`src/rtl/program_loader_defs.sv`:
```
// Shared definitions for the Hack CPU boot-time program loader.
package program_loader_defs;

  localparam int unsigned ROM_ADDR_W = 15;

  typedef enum logic [2:0] {
    LEN_HI  = 3'd0,
    LEN_LO  = 3'd1,
    DATA_HI = 3'd2,
    DATA_LO = 3'd3,
    CHECK   = 3'd4,
    RUN     = 3'd5,
    ERROR   = 3'd6
  } state_e;

endpackage

```
`src/rtl/program_loader.sv`:
```
// Loads a framed, checksummed program image into instruction ROM and holds the
// CPU in reset until the image verifies.
module program_loader
  import program_loader_defs::*;
#(
  parameter int unsigned ADDR_W = ROM_ADDR_W
) (
  input  logic              clk,
  input  logic              reset_n,
  input  logic [7:0]        in_data,
  input  logic              in_valid,
  output logic              in_ready,
  input  logic              load_req,
  output logic              rom_we,
  output logic [ADDR_W-1:0] rom_addr,
  output logic [15:0]       rom_wdata,
  output logic              cpu_reset,
  output logic              busy,
  output logic              error
);

  state_e            state_q, state_d;
  logic [15:0]       len_q;
  logic [15:0]       idx_q;
  logic [7:0]        sum_q;
  logic [7:0]        hi_q;
  logic              rom_we_q;
  logic [ADDR_W-1:0] rom_addr_q;
  logic [15:0]       rom_wdata_q;

  logic        accept;
  logic [15:0] new_len;
  logic        too_long;
  logic        last_word;
  logic        reload;

  assign accept    = in_valid && in_ready;
  assign new_len   = {len_q[15:8], in_data};
  // Images may fill the ROM exactly; one word more cannot be addressed.
  assign too_long  = 32'(new_len) > (32'd1 << ADDR_W);
  assign last_word = (idx_q == len_q - 16'd1);
  assign reload    = ((state_q == RUN) || (state_q == ERROR)) && load_req;

  always_ff @(posedge clk or negedge reset_n) begin
    if (!reset_n) begin
      state_q <= LEN_HI;
    end else begin
      state_q <= state_d;
    end
  end

  always_comb begin
    state_d = state_q;
    unique case (state_q)
      LEN_HI:  if (accept) state_d = LEN_LO;
      LEN_LO: begin
        if (accept) begin
          if (too_long)             state_d = ERROR;
          else if (new_len == '0)   state_d = CHECK;
          else                      state_d = DATA_HI;
        end
      end
      DATA_HI: if (accept) state_d = DATA_LO;
      DATA_LO: if (accept) state_d = last_word ? CHECK : DATA_HI;
      CHECK:   if (accept) state_d = (in_data == sum_q) ? RUN : ERROR;
      RUN:     if (load_req) state_d = LEN_HI;
      ERROR:   if (load_req) state_d = LEN_HI;
      default: state_d = LEN_HI;
    endcase
  end

  always_comb begin
    in_ready  = 1'b0;
    busy      = 1'b0;
    cpu_reset = 1'b1;
    error     = 1'b0;
    unique case (state_q)
      LEN_HI, LEN_LO, DATA_HI, DATA_LO, CHECK: begin
        in_ready = 1'b1;
        busy     = 1'b1;
      end
      RUN:     cpu_reset = 1'b0;
      ERROR:   error = 1'b1;
      default: ;
    endcase
  end

  always_ff @(posedge clk or negedge reset_n) begin
    if (!reset_n) begin
      len_q       <= '0;
      idx_q       <= '0;
      sum_q       <= '0;
      hi_q        <= '0;
      rom_we_q    <= 1'b0;
      rom_addr_q  <= '0;
      rom_wdata_q <= '0;
    end else begin
      rom_we_q <= 1'b0;
      if (reload) begin
        len_q <= '0;
        idx_q <= '0;
        sum_q <= '0;
      end else if (accept) begin
        sum_q <= sum_q + in_data;
        unique case (state_q)
          LEN_HI:  len_q[15:8] <= in_data;
          LEN_LO:  len_q[7:0]  <= in_data;
          DATA_HI: hi_q        <= in_data;
          DATA_LO: begin
            rom_we_q    <= 1'b1;
            rom_addr_q  <= ADDR_W'(idx_q);
            rom_wdata_q <= {hi_q, in_data};
            idx_q       <= idx_q + 16'd1;
          end
          default: ;
        endcase
      end
    end
  end

  assign rom_we    = rom_we_q;
  assign rom_addr  = rom_addr_q;
  assign rom_wdata = rom_wdata_q;

endmodule

```
`config.mk`:
```
export PLATFORM = ihp-sg13g2
export DESIGN_NAME = program_loader
export DESIGN_NICKNAME = d
export VERILOG_FILES = /design/src/rtl/program_loader_defs.sv /design/src/rtl/program_loader.sv
export SDC_FILE = /design/constraint.sdc
export NUM_CORES = 1
export LEC_CHECK = 0
export BUFFER_PORTS_ARGS = -buffer_cell sg13g2_buf_2
export CELL_PAD_IN_SITES_DETAIL_PLACEMENT = 0
export CELL_PAD_IN_SITES_GLOBAL_PLACEMENT = 1
export CORE_ASPECT_RATIO = 1.1
export CORE_MARGIN = 22
export CORE_UTILIZATION = 48
export CTS_CLUSTER_DIAMETER = 40
export DETAILED_ROUTE_END_ITERATION = 8
export PLACE_DENSITY_LB_ADDON = 0.1
export SYNTH_ARGS = -nofsm -noshare
export SYNTH_HDL_FRONTEND = slang
export SYNTH_SLANG_ARGS = --single-unit
```
`constraint.sdc`:
```
create_clock -name clk -period 1.7 [get_ports clk]
set_input_delay 0.34 -clock clk [delete_from_list [all_inputs] [get_ports clk]]
set_output_delay 0.34 -clock clk [all_outputs]
set_load 0.005 [all_outputs]
```
==> impl_results.md, run 1 <==
* Crit path time final at 1.61 ns
* Largest net degree at the start of global routing at 17
* H-tree levels at 4
* CTS buffer count at 17
* Die Ht at 182 um
* Routed len/inst at between 20 and 30 um
* Placeable Area at 17000 um^2
* RSZ-0062 raised after global routing: false
* Crit path buf inv count at 2
* Final HPWL DP at between 10000 and 15000 um
* Lkg Pwr at between 500 and 600 nW
* WP data arrival at roughly 1.8 ns
* Layout area overhead at 10.6%
* Flop2flop setup slack at 0.09 ns
* Routed WL at ~15000 um
* Worst VDD drop at 0.0110 V
* Mapped Cells at 473
* Worst r2r src: len_q[1]
* Clk_skew at 0.00786 ns
* PortBufs at 47
* Nature of the critical path endpoint: register
* Register area share after synthesis at 0.491
* Least-Margin Pin Slew at 0.377 ns
* Clk root buf: buf_4
* Reg2Reg Depth at 10
* Final ANT Viol Nets at 0
* First-pass GRT wire length at 24200 um
* Max-cap violations at 0
* Syn Nets at 485
* # DRC at 0
* Status: finished with violations
* Crit-path max cell delay at around 0.24 ns
* Cell variety after synth at 38
* Synthesis-stage register bit count at 83
* Hold Vio Cnt, Final at 0
* Max-fanout violation count at 1
* Count of final setup violators at 0
* Power per Cell Area at 791 nW/um^2
* Slowest-stage cell, CP: nand4_1
* CTS tree: built
* Antenna diode instance count at 0
* Total track usage at 0.0693
* Ratio of cells with drive above 1 in the final layout at 0.154
* YS warnings at 1
* Vias per inst at 6.15
* Critical path required time at about 1.9 ns
* RR Endpoint: state_q[1]
* Layout Nets at 566
* Number of global-route vias before repair at 3633
* Fmax at between 600 and 700 MHz
* Drt pass-1 iters at 4
* Crit-path cells: or4_1 > nor4_2 > buf_2 > buf_1 > nand2_2 > xor2_1 > mux2_1 > o21ai_1 > nand4_1 > a21o_1
* Failing checks: fanout limit
* Area after DPL at 8680 um^2
* Relative slew margins at 0.850
* Initial DRC Count at 168
* # IOs at 48
* Worst Setup Start Kind: register
* Num Clock Sinks at 83
* Placement row count at 36
* Setup TNS at 0 ns
* Tapcell Cnt at 0
* Gpl congestion at 0.497
* Final Cycle Share at 0.949
* Hold/Removal Path Class: input pin to async pin
* Final instance area at 9160 um^2
* Clock transition at path regs at 0.04 ns
* Total grt overflow at 0
* DIE AREA at just over 30000 um^2
* Starting Density at 0.488
* CP max FO at 6
* DIE WIDTH at around 170 um
* Worst skew pair latency at 0.34 ns
* Worst hold slack at 0.228 ns
* DR vias at 3474
* Utilization after layout at 0.540
* Syn_area_per_cell at approximately 18 um^2
* Final Slew Violations at 0
* Initial antenna violation count at 0
* Cell Area, Synth at 8290 um^2
* Top delay family on crit path: simple AND/OR/NAND/NOR gates
* Clock Tree Buf Depth at 2
* Critical path class: register to register
cells in the mapped netlist:
| cell | n | area [um^2] |
|---|---|---|
| mux2_2 | 1 | 20.0 |
| nand3_1 | 7 | 63.5 |
| nor4_2 | 3 | 65.3 |
| buf_4 | 4 | 58.1 |
| nand3b_1 | 6 | 76.2 |
| nand2_1 | 58 | 421 |
| and2_2 | 1 | 10.9 |
| a221oi_1 | 2 | 29.0 |
| and2_1 | 7 | 63.5 |
| or4_1 | 1 | 14.5 |
| nor2b_2 | 1 | 12.7 |
| nor3_1 | 8 | 72.6 |
| or3_1 | 2 | 25.4 |
| nand2b_2 | 1 | 14.5 |
| dfrbpq_1 | 83 | 4070 |
| xor2_1 | 23 | 334 |
| nand2_2 | 4 | 43.5 |
| nor3_2 | 1 | 16.3 |
| nor4_1 | 8 | 87.1 |
| xnor2_1 | 20 | 290 |
| inv_1 | 13 | 70.8 |
| nand2b_1 | 4 | 36.3 |
| or2_2 | 2 | 21.8 |
| buf_16 | 1 | 45.4 |
| buf_2 | 3 | 27.2 |
| buf_1 | 32 | 232 |
| o21ai_1 | 42 | 381 |
| a21o_1 | 7 | 88.9 |
| buf_8 | 5 | 118 |
| a22oi_1 | 4 | 43.4 |
| nor2b_1 | 8 | 72.6 |
| mux2_1 | 41 | 744 |
| nor2_1 | 33 | 240 |
| and4_1 | 5 | 72.6 |
| a21oi_1 | 20 | 181 |
| or2_1 | 3 | 27.2 |
| nand4_1 | 7 | 76.2 |
| and3_1 | 2 | 25.4 |
sequential cells by signal, indices dropped and copies added (netlist names):
signal / cells
hi_q: 8
idx_q: 16
rom_addr: 15
rom_we: 1
len_q: 16
rom_wdata: 16
sum_q: 8
state_q: 3
cells by family (layout without fill, tap and decap cells):
family,after synthesis,after routing,synth area share
AOI/OAI and AO/OA,75,75,0.0873
xor gates and xnor gates,43,43,0.0753
buffers and inverters,58,150,0.0666
DFF,83,83,0.491
muxes,42,42,0.0922
and+or+nand+nor,172,172,0.188
timing repair:
item,in CTS,in global routing
hold buffers,0,0
setup buffers,0,3
endpoints found under the setup margin,0,3
resized for setup,0,0
hold endpoints to repair,0,0
per-stage QoR:
step                      power (mW)  setup WS [ns]  cells
after floorplan                 5.45          0.106    473
after global placement          5.96         0.0492    532
after detailed placement        6.01        0.00443    532
after CTS                       7.30        0.00389    562
after global routing            7.64         0.0125    565
final                           7.25         0.0865    565
metal layers:
| layer | global-route usage | vias up | wire (um) |
|---|---|---|---|
| Metal1 | - | 1840 | - |
| Metal2 | 0.184 | 1579 | 8520 |
| Metal3 | 0.102 | 55 | 6590 |
| Metal4 | 0 | 0 | 355 |
| Metal5 | 0 | - | 0 |
power by group:
part           internal [mW]  switching (mW)
sequential              3.66           0.403
combinational           1.02           0.885
clock                  0.733           0.540
worst max-delay path by stage:
| stage | startpoint | to | cells after the start |
|---|---|---|---|
| after floorplan | in_valid | idx_q[13] | 11 |
| final | len_q[1] | state_q[1] | 10 |
| after global routing | state_q[1] | idx_q[15] | 8 |
| after global placement | len_q[1] | state_q[1] | 8 |
| after CTS | len_q[1] | state_q[1] | 8 |
| after detailed placement | len_q[1] | state_q[1] | 8 |
area by class of cell:
type                            count  area [um^2]
Inverter                           13         70.8
Sequential cell                    83         4070
Fill cell                         970         7820
Clock inverter                     13         70.8
Multi-Input combinational cell    332         3670
Timing Repair Buffer              107          894
Clock buffer                       17          392
cell usage in the layout (no fill, tap or decap), drive strengths merged:
master / n
nand3b: 6
buf: 124
nor2b: 9
nor2: 33
a22oi: 4
nand3: 7
or4: 1
and3: 2
or2: 5
and4: 5
and2: 8
mux2: 42
or3: 2
nand2: 62
nor3: 9
a21oi: 20
nand2b: 5
nor4: 11
xnor2: 20
nand4: 7
dfrbpq: 83
xor2: 23
o21ai: 42
a221oi: 2
a21o: 7
inv: 26
Power figures use the tool's default switching activity.
==> inputs of run 2 (changes only) <==
--- a/config.mk
+++ b/config.mk
@@ -9,7 +9,7 @@
 export CELL_PAD_IN_SITES_DETAIL_PLACEMENT = 0
 export CELL_PAD_IN_SITES_GLOBAL_PLACEMENT = 1
 export CORE_ASPECT_RATIO = 1.1
-export CORE_MARGIN = 22
+export CORE_MARGIN = 24
 export CORE_UTILIZATION = 48
 export CTS_CLUSTER_DIAMETER = 40
 export DETAILED_ROUTE_END_ITERATION = 8
==> impl_results.md, run 2 (synthesized netlist as in run 1, its figures left out) <==
* WP data arrival at 1.87 ns
* Placement row count at 35
* Placeable Area at between 15000 and 20000 um^2
* Ratio of cells with drive above 1 in the final layout at 0.158
* CP startpoint: len_q[3]
* Gpl congestion at 0.488
* Worst VDD drop at 0.0158 V
* Worst skew pair latency at 0.34 ns
* Final Slew Violations at 0
* Critical path class: register to register
* Drt pass-1 iters at 4
* DIE WIDTH at 173 um
* Hold/Removal Path Class: input pin to register
* Failing checks: fanout limit
* Relative slew margins at 0.887
* Commonest non-fill, non-tap cell in the layout: dfrbpq_1
* Initial DRC Count at 185
* H-tree levels at 4
* Nature of the critical path endpoint: register
* Number of global-route vias before repair at 3582
* CP max FO at 6
* Die Ht at 186 um
* Vias per inst at 6.09
* Hold path depth at 3
* Layout area overhead at 11.1%
* DIE AREA at 32200 um^2
* Tot Pwr at about 7.3 mW
* Worst hold slack at ~0.22 ns
* Reg2Reg Depth at 10
* Power per Cell Area at 791 nW/um^2
* DR vias at between 3000 and 4000
* Max-fanout violation count at 1
* Clock Tree Buf Depth at 2
* # DRC at 0
* Least-Margin Pin Slew at 0.284 ns
* Final Cycle Share at 0.966
* Total track usage at 0.0646
* Total grt overflow at 0
* Critical path required time at between 1.5 and 2 ns
* Tapcell Cnt at 0
* Antenna diode instance count at 0
* Routed len/inst at 26.2 um
* Lkg Pwr at 509 nW
* Flop2flop setup slack at 0.06 ns
* Num Clock Sinks at 83
* PortBufs at 47
* Initial antenna violation count at 0
* Status: finished with violations
* CTS tree: built
* RSZ-0062 raised after global routing: true
* Worst r2r src: len_q[3]
* # IOs at 48
* Routed WL at 14800 um
* Crit path time final at 1.64 ns
* Hold endpoint: len_q[3]
* Most frequent cells in the layout: dfrbpq_1 (83), nand2_1 (58), buf_2 (53)
* Max-cap violations at 0
* Hold Vio Cnt, Final at 0
* Clk root buf: buf_4
* Layout Nets at 565
* Count of final setup violators at 0
* Fmax at 609 MHz
* RR Endpoint: state_q[1]
* Final HPWL DP at 11400 um
* Hold path startpoint: in_data[3]
* Clock transition at path regs at 0.04 ns
* CTS buffer count at 17
* First-pass GRT wire length at 23700 um
* Worst Setup Start Kind: register
* Clk_skew at 0.00489 ns
* Starting Density at 0.500
* Largest net degree at the start of global routing at 17
* Final ANT Viol Nets at 0
## run 2: worst max-delay path by stage
stage                       to  depth (start not counted)  slack [ns]
floorplan            idx_q[13]                         11        0.11
global placement    state_q[1]                         10        0.02
detailed placement  state_q[1]                         11      -0.007
CTS                 state_q[1]                         10        0.02
global route        state_q[1]                         10       -0.03
finish              state_q[1]                         10        0.06
## run 2: metal layers
metal / GRT usage / wire length [um]
Metal2: 0.167 / 8160
Metal3: 0.0999 / 6510
Metal4: 0 / 121
Metal5: 0 / 0
## run 2: worst max-delay path: stages, from the launching register on
cell	delay, ns
dfrbpq_1	0.17
or4_1	0.23
nor4_2	0.11
buf_4	0.15
nor2b_2	0.11
xnor2_1	0.10
nand3b_1	0.12
nor3_2	0.12
nand4_1	0.18
buf_2	0.13
a21o_1	0.10
## run 2: per-stage QoR
step	cell area [um^2]	cells	setup TNS [ns]	utilization	setup WS, ns
after floorplan	8290	473	0	-	0.106
after global placement	8700	531	0	0.525	0.0152
after detailed placement	8700	531	-0.00713	0.525	-0.00713
after CTS	9160	561	0	0.553	0.0186
after global routing	9210	564	-0.0298	0.556	-0.0298
final	9210	564	0	0.556	0.0578
## run 2: report_power, final
part / internal [mW] / switching, mW / total [mW]
sequential: 3.66 / 0.386 / 4.05
clock: 0.733 / 0.538 / 1.27
combinational: 1.07 / 0.893 / 1.96
total: 5.46 / 1.82 / 7.28
## run 2: area by class of cell
| class | count | area, um^2 |
|---|---|---|
| fill | 925 | 7370 |
| sequential | 83 | 4070 |
| multi-input combinational | 332 | 3670 |
| timing repair buffer | 106 | 938 |
| clock buffer | 17 | 392 |
| clock inverter | 13 | 70.8 |
| inverter | 13 | 70.8 |
## run 2: repair_timing
item                                    4_1_cts  5_1_grt
hold buffers                                  0        0
cloned                                        0        0
gates resized for setup                       1        3
pin swaps                                     1        5
endpoints found under the setup margin        1        2
setup buffers                                 0        3
==> inputs of run 3 (changes only) <==
--- a/config.mk
+++ b/config.mk
@@ -5,12 +5,13 @@
 export SDC_FILE = /design/constraint.sdc
 export NUM_CORES = 1
 export LEC_CHECK = 0
+export ABC_AREA = 1
 export BUFFER_PORTS_ARGS = -buffer_cell sg13g2_buf_2
 export CELL_PAD_IN_SITES_DETAIL_PLACEMENT = 0
 export CELL_PAD_IN_SITES_GLOBAL_PLACEMENT = 1
 export CORE_ASPECT_RATIO = 1.1
 export CORE_MARGIN = 24
-export CORE_UTILIZATION = 48
+export CORE_UTILIZATION = 46
 export CTS_CLUSTER_DIAMETER = 40
 export DETAILED_ROUTE_END_ITERATION = 8
 export PLACE_DENSITY_LB_ADDON = 0.1
==> constraint.sdc (replaced) <==
create_clock -name clk -period 1.8 [get_ports clk]
set_input_delay 0.36 -clock clk [delete_from_list [all_inputs] [get_ports clk]]
set_output_delay 0.36 -clock clk [all_outputs]
set_load 0.005 [all_outputs]
==> impl_results.md, run 3 <==
* Routed len/inst at 24.0 um
* First-pass GRT wire length at 24300 um
* Main combinational cell family by area after synthesis: simple AND/OR/NAND/NOR gates
* Commonest non-fill, non-tap cell in the layout: nand2_1
* Syn Nets at 531
* Hold Vio Cnt, Final at 0
* Relative slew margins at 0.861
* PortBufs at 47
* Hold/Removal Path Class: input pin to register
* Crit-path cells: nand2_2 > inv_2 > nand2_2 > nor2_2 > nand2_2 > nor3_2 > nand2_2 > nor3_2 > nand2_2 > nor3_2 > nand2_2 > nor3_2 > nand2_1 > nor2b_1
* Placeable Area at 16400 um^2
* Number of global-route vias before repair at approximately 3800
* Most frequent cell after synthesis: nand2_1
* Max-fanout violation count at 1
* Drt pass-1 iters at 4
* Status: finished with violations
* Syn_area_per_cell at 15.1 um^2
* WP data arrival at about 2.0 ns
* Cell Area, Synth at 7810 um^2
* Lkg Pwr at 498 nW
* Die Ht at 185 um
* Vias per inst at ~6
* Clk_skew at 0.00404 ns
* Area fraction in compound gates after synthesis at 0.0850
* Worst Setup Start Kind: register
* Worst skew pair latency at 0.33 ns
* Failing checks: fanout limit
* Total track usage at 0.0672
* Most frequent cells in the layout: nand2_1 (93), dfrbpq_1 (80), inv_1 (71)
* CTS tree: built
* Synth top cells by count: nand2_1 (93), dfrbpq_1 (83), nor2_1 (65)
* Slowest-stage cell, CP: dfrbpq_2
* Fmax at ~580 MHz
* Least-Margin Pin Slew at between 0.3 and 0.4 ns
* Total grt overflow at 0
* Final ANT Viol Nets at 0
* Flop2flop setup slack at 0.07 ns
* Max-cap violations at 0
* Routed WL at 15300 um
* Utilization after layout at 0.549
* Crit path time final at 1.73 ns
* Cell variety after synth at 29
* Layout area overhead at 15.1%
* Top cell type by total area after synthesis: dfrbpq_1
* DIE WIDTH at 172 um
* # IOs at 48
* Final Slew Violations at 0
* Ratio of cells with drive above 1 in the final layout at 0.137
* Final Cycle Share at 0.960
* Initial antenna violation count at 0
* Antenna diode instance count at 0
* CTS buffer count at 17
* Clock Tree Buf Depth at 2
* Layout Nets at 638
* Initial DRC Count at between 150 and 200
* Largest net degree at the start of global routing at 17
* DIE AREA at approximately 32000 um^2
* Worst hold slack at about 0.24 ns
* YS warnings at 1
* Crit-path max cell delay at 0.20 ns
* H-tree levels at 4
* Nature of the critical path endpoint: register
* Synthesis-stage register bit count at 83
* RSZ-0062 raised after global routing: true
* Final HPWL DP at 12000 um
* Top cell type's share of synthesized area at 0.521
* DR vias at around 3700
* Power per Cell Area at 791 nW/um^2
* Register area share after synthesis at 0.521
* Setup TNS at 0 ns
* Fill count at 961
* Starting Density at 0.477
* Gpl congestion at about 0.47
* Count of final setup violators at 0
* Critical path required time at around 2.0 ns
* Post-synthesis simple-gate area fraction at 0.274
* Crit path top cell by count: nand2_2
* Placement row count at 35
* Clock transition at path regs at 0.04 ns
* Synth top area cells: dfrbpq_1 (52%), nand2_1 (8.6%), nor2_1 (6.0%)
* Mux share of post-synthesis cell area at 0.0186
* Tapcell Cnt at 0
* Worst VDD drop at 0.0208 V
* CP max FO at 4
* Num Clock Sinks at 83
* Post-synth top flop: dfrbpq_1
* Clk root buf: buf_4
* Mapped Cells at 519
* # DRC at 0
* Critical path class: register to register
* Xor and xnor area share after synthesis at 0.0390
* Tot Pwr at 7.12 mW
-- run 3: cell types whose count changed in the layout (fill, tap and decap cells not counted), sizes merged, moves of 6 or more --
cell   delta
nand3    +33
xnor2     -7
nor4      -8
mux2     -34
a21o      -6
a21oi    +10
nor3     +17
inv      +47
and2      -7
xor2     -15
nand2    +37
nor2     +35
-- run 3: cell families after synthesis --
kind of cell	Yosys count
AO/OA/AOI/OAI	72
XOR/XNOR	21
multiplexers	8
flip-flops	83
buffers and inverters	77
AND/OR/NAND/NOR	258
-- run 3: path summary, 6_finish.rpt --
check,start,to,cells after the start
setup / recovery,state_q[0],idx_q[12],14
hold / removal,in_data[7],len_q[15],3
setup reg to reg,state_q[0],idx_q[12],14
hold reg to reg,hi_q[7],hi_q[7],2
max in group asynchronous,reset_n,rom_wdata[3],3
min in group asynchronous,reset_n,len_q[8],1
-- run 3: final cells by class --
type	instances	area (um^2)	share of cell area
Clock buffer	17	392	0.0436
Clock inverter	13	70.8	0.00787
Inverter	60	334	0.0371
Multi-Input combinational cell	359	3250	0.362
Sequential cell	83	4070	0.453
Timing Repair Buffer	105	869	0.0967
-- run 3: worst max-delay path, delay by kind of cell (launching register included) --
kind | cells | cell delay, ns
buf+inv | 1 | 0.04
flops | 1 | 0.20
simple gates | 13 | 1.37
-- run 3: power breakdown --
part / switching, mW / total (mW) / internal [mW]
Sequential: 0.308 / 3.85 / 3.54
Clock: 0.506 / 1.20 / 0.692
Combinational: 1.17 / 2.07 / 0.898
Total: 1.98 / 7.12 / 5.13
-- run 3: per-stage QoR --
step           area, um^2  setup WS, ns  cells
2_1_floorplan        7810         0.298    519
3_3_place_gp         8380        0.0772    588
3_5_place_dp         8380        0.0309    588
4_1_cts              8850         0.133    618
5_1_grt              8990       -0.0609    637
6_report             8990        0.0718    637
-- run 3: layer usage --
layer   up-vias  part of all wire  GRT usage  routed length, um
Metal1     1992                 -          -                  -
Metal3       85              0.44      0.107               6670
Metal4        2             0.032    0.00169                489
Metal2     1651              0.53      0.167               8130
Metal5        -           0.00026          0                  4
-- run 3: what timing repair did --
item / 4_1_cts / 5_1_grt
hold buffers: 0 / 0
setup buffers: 0 / 19
endpoints found under the setup margin: 0 / 10
resized for setup: 0 / 3
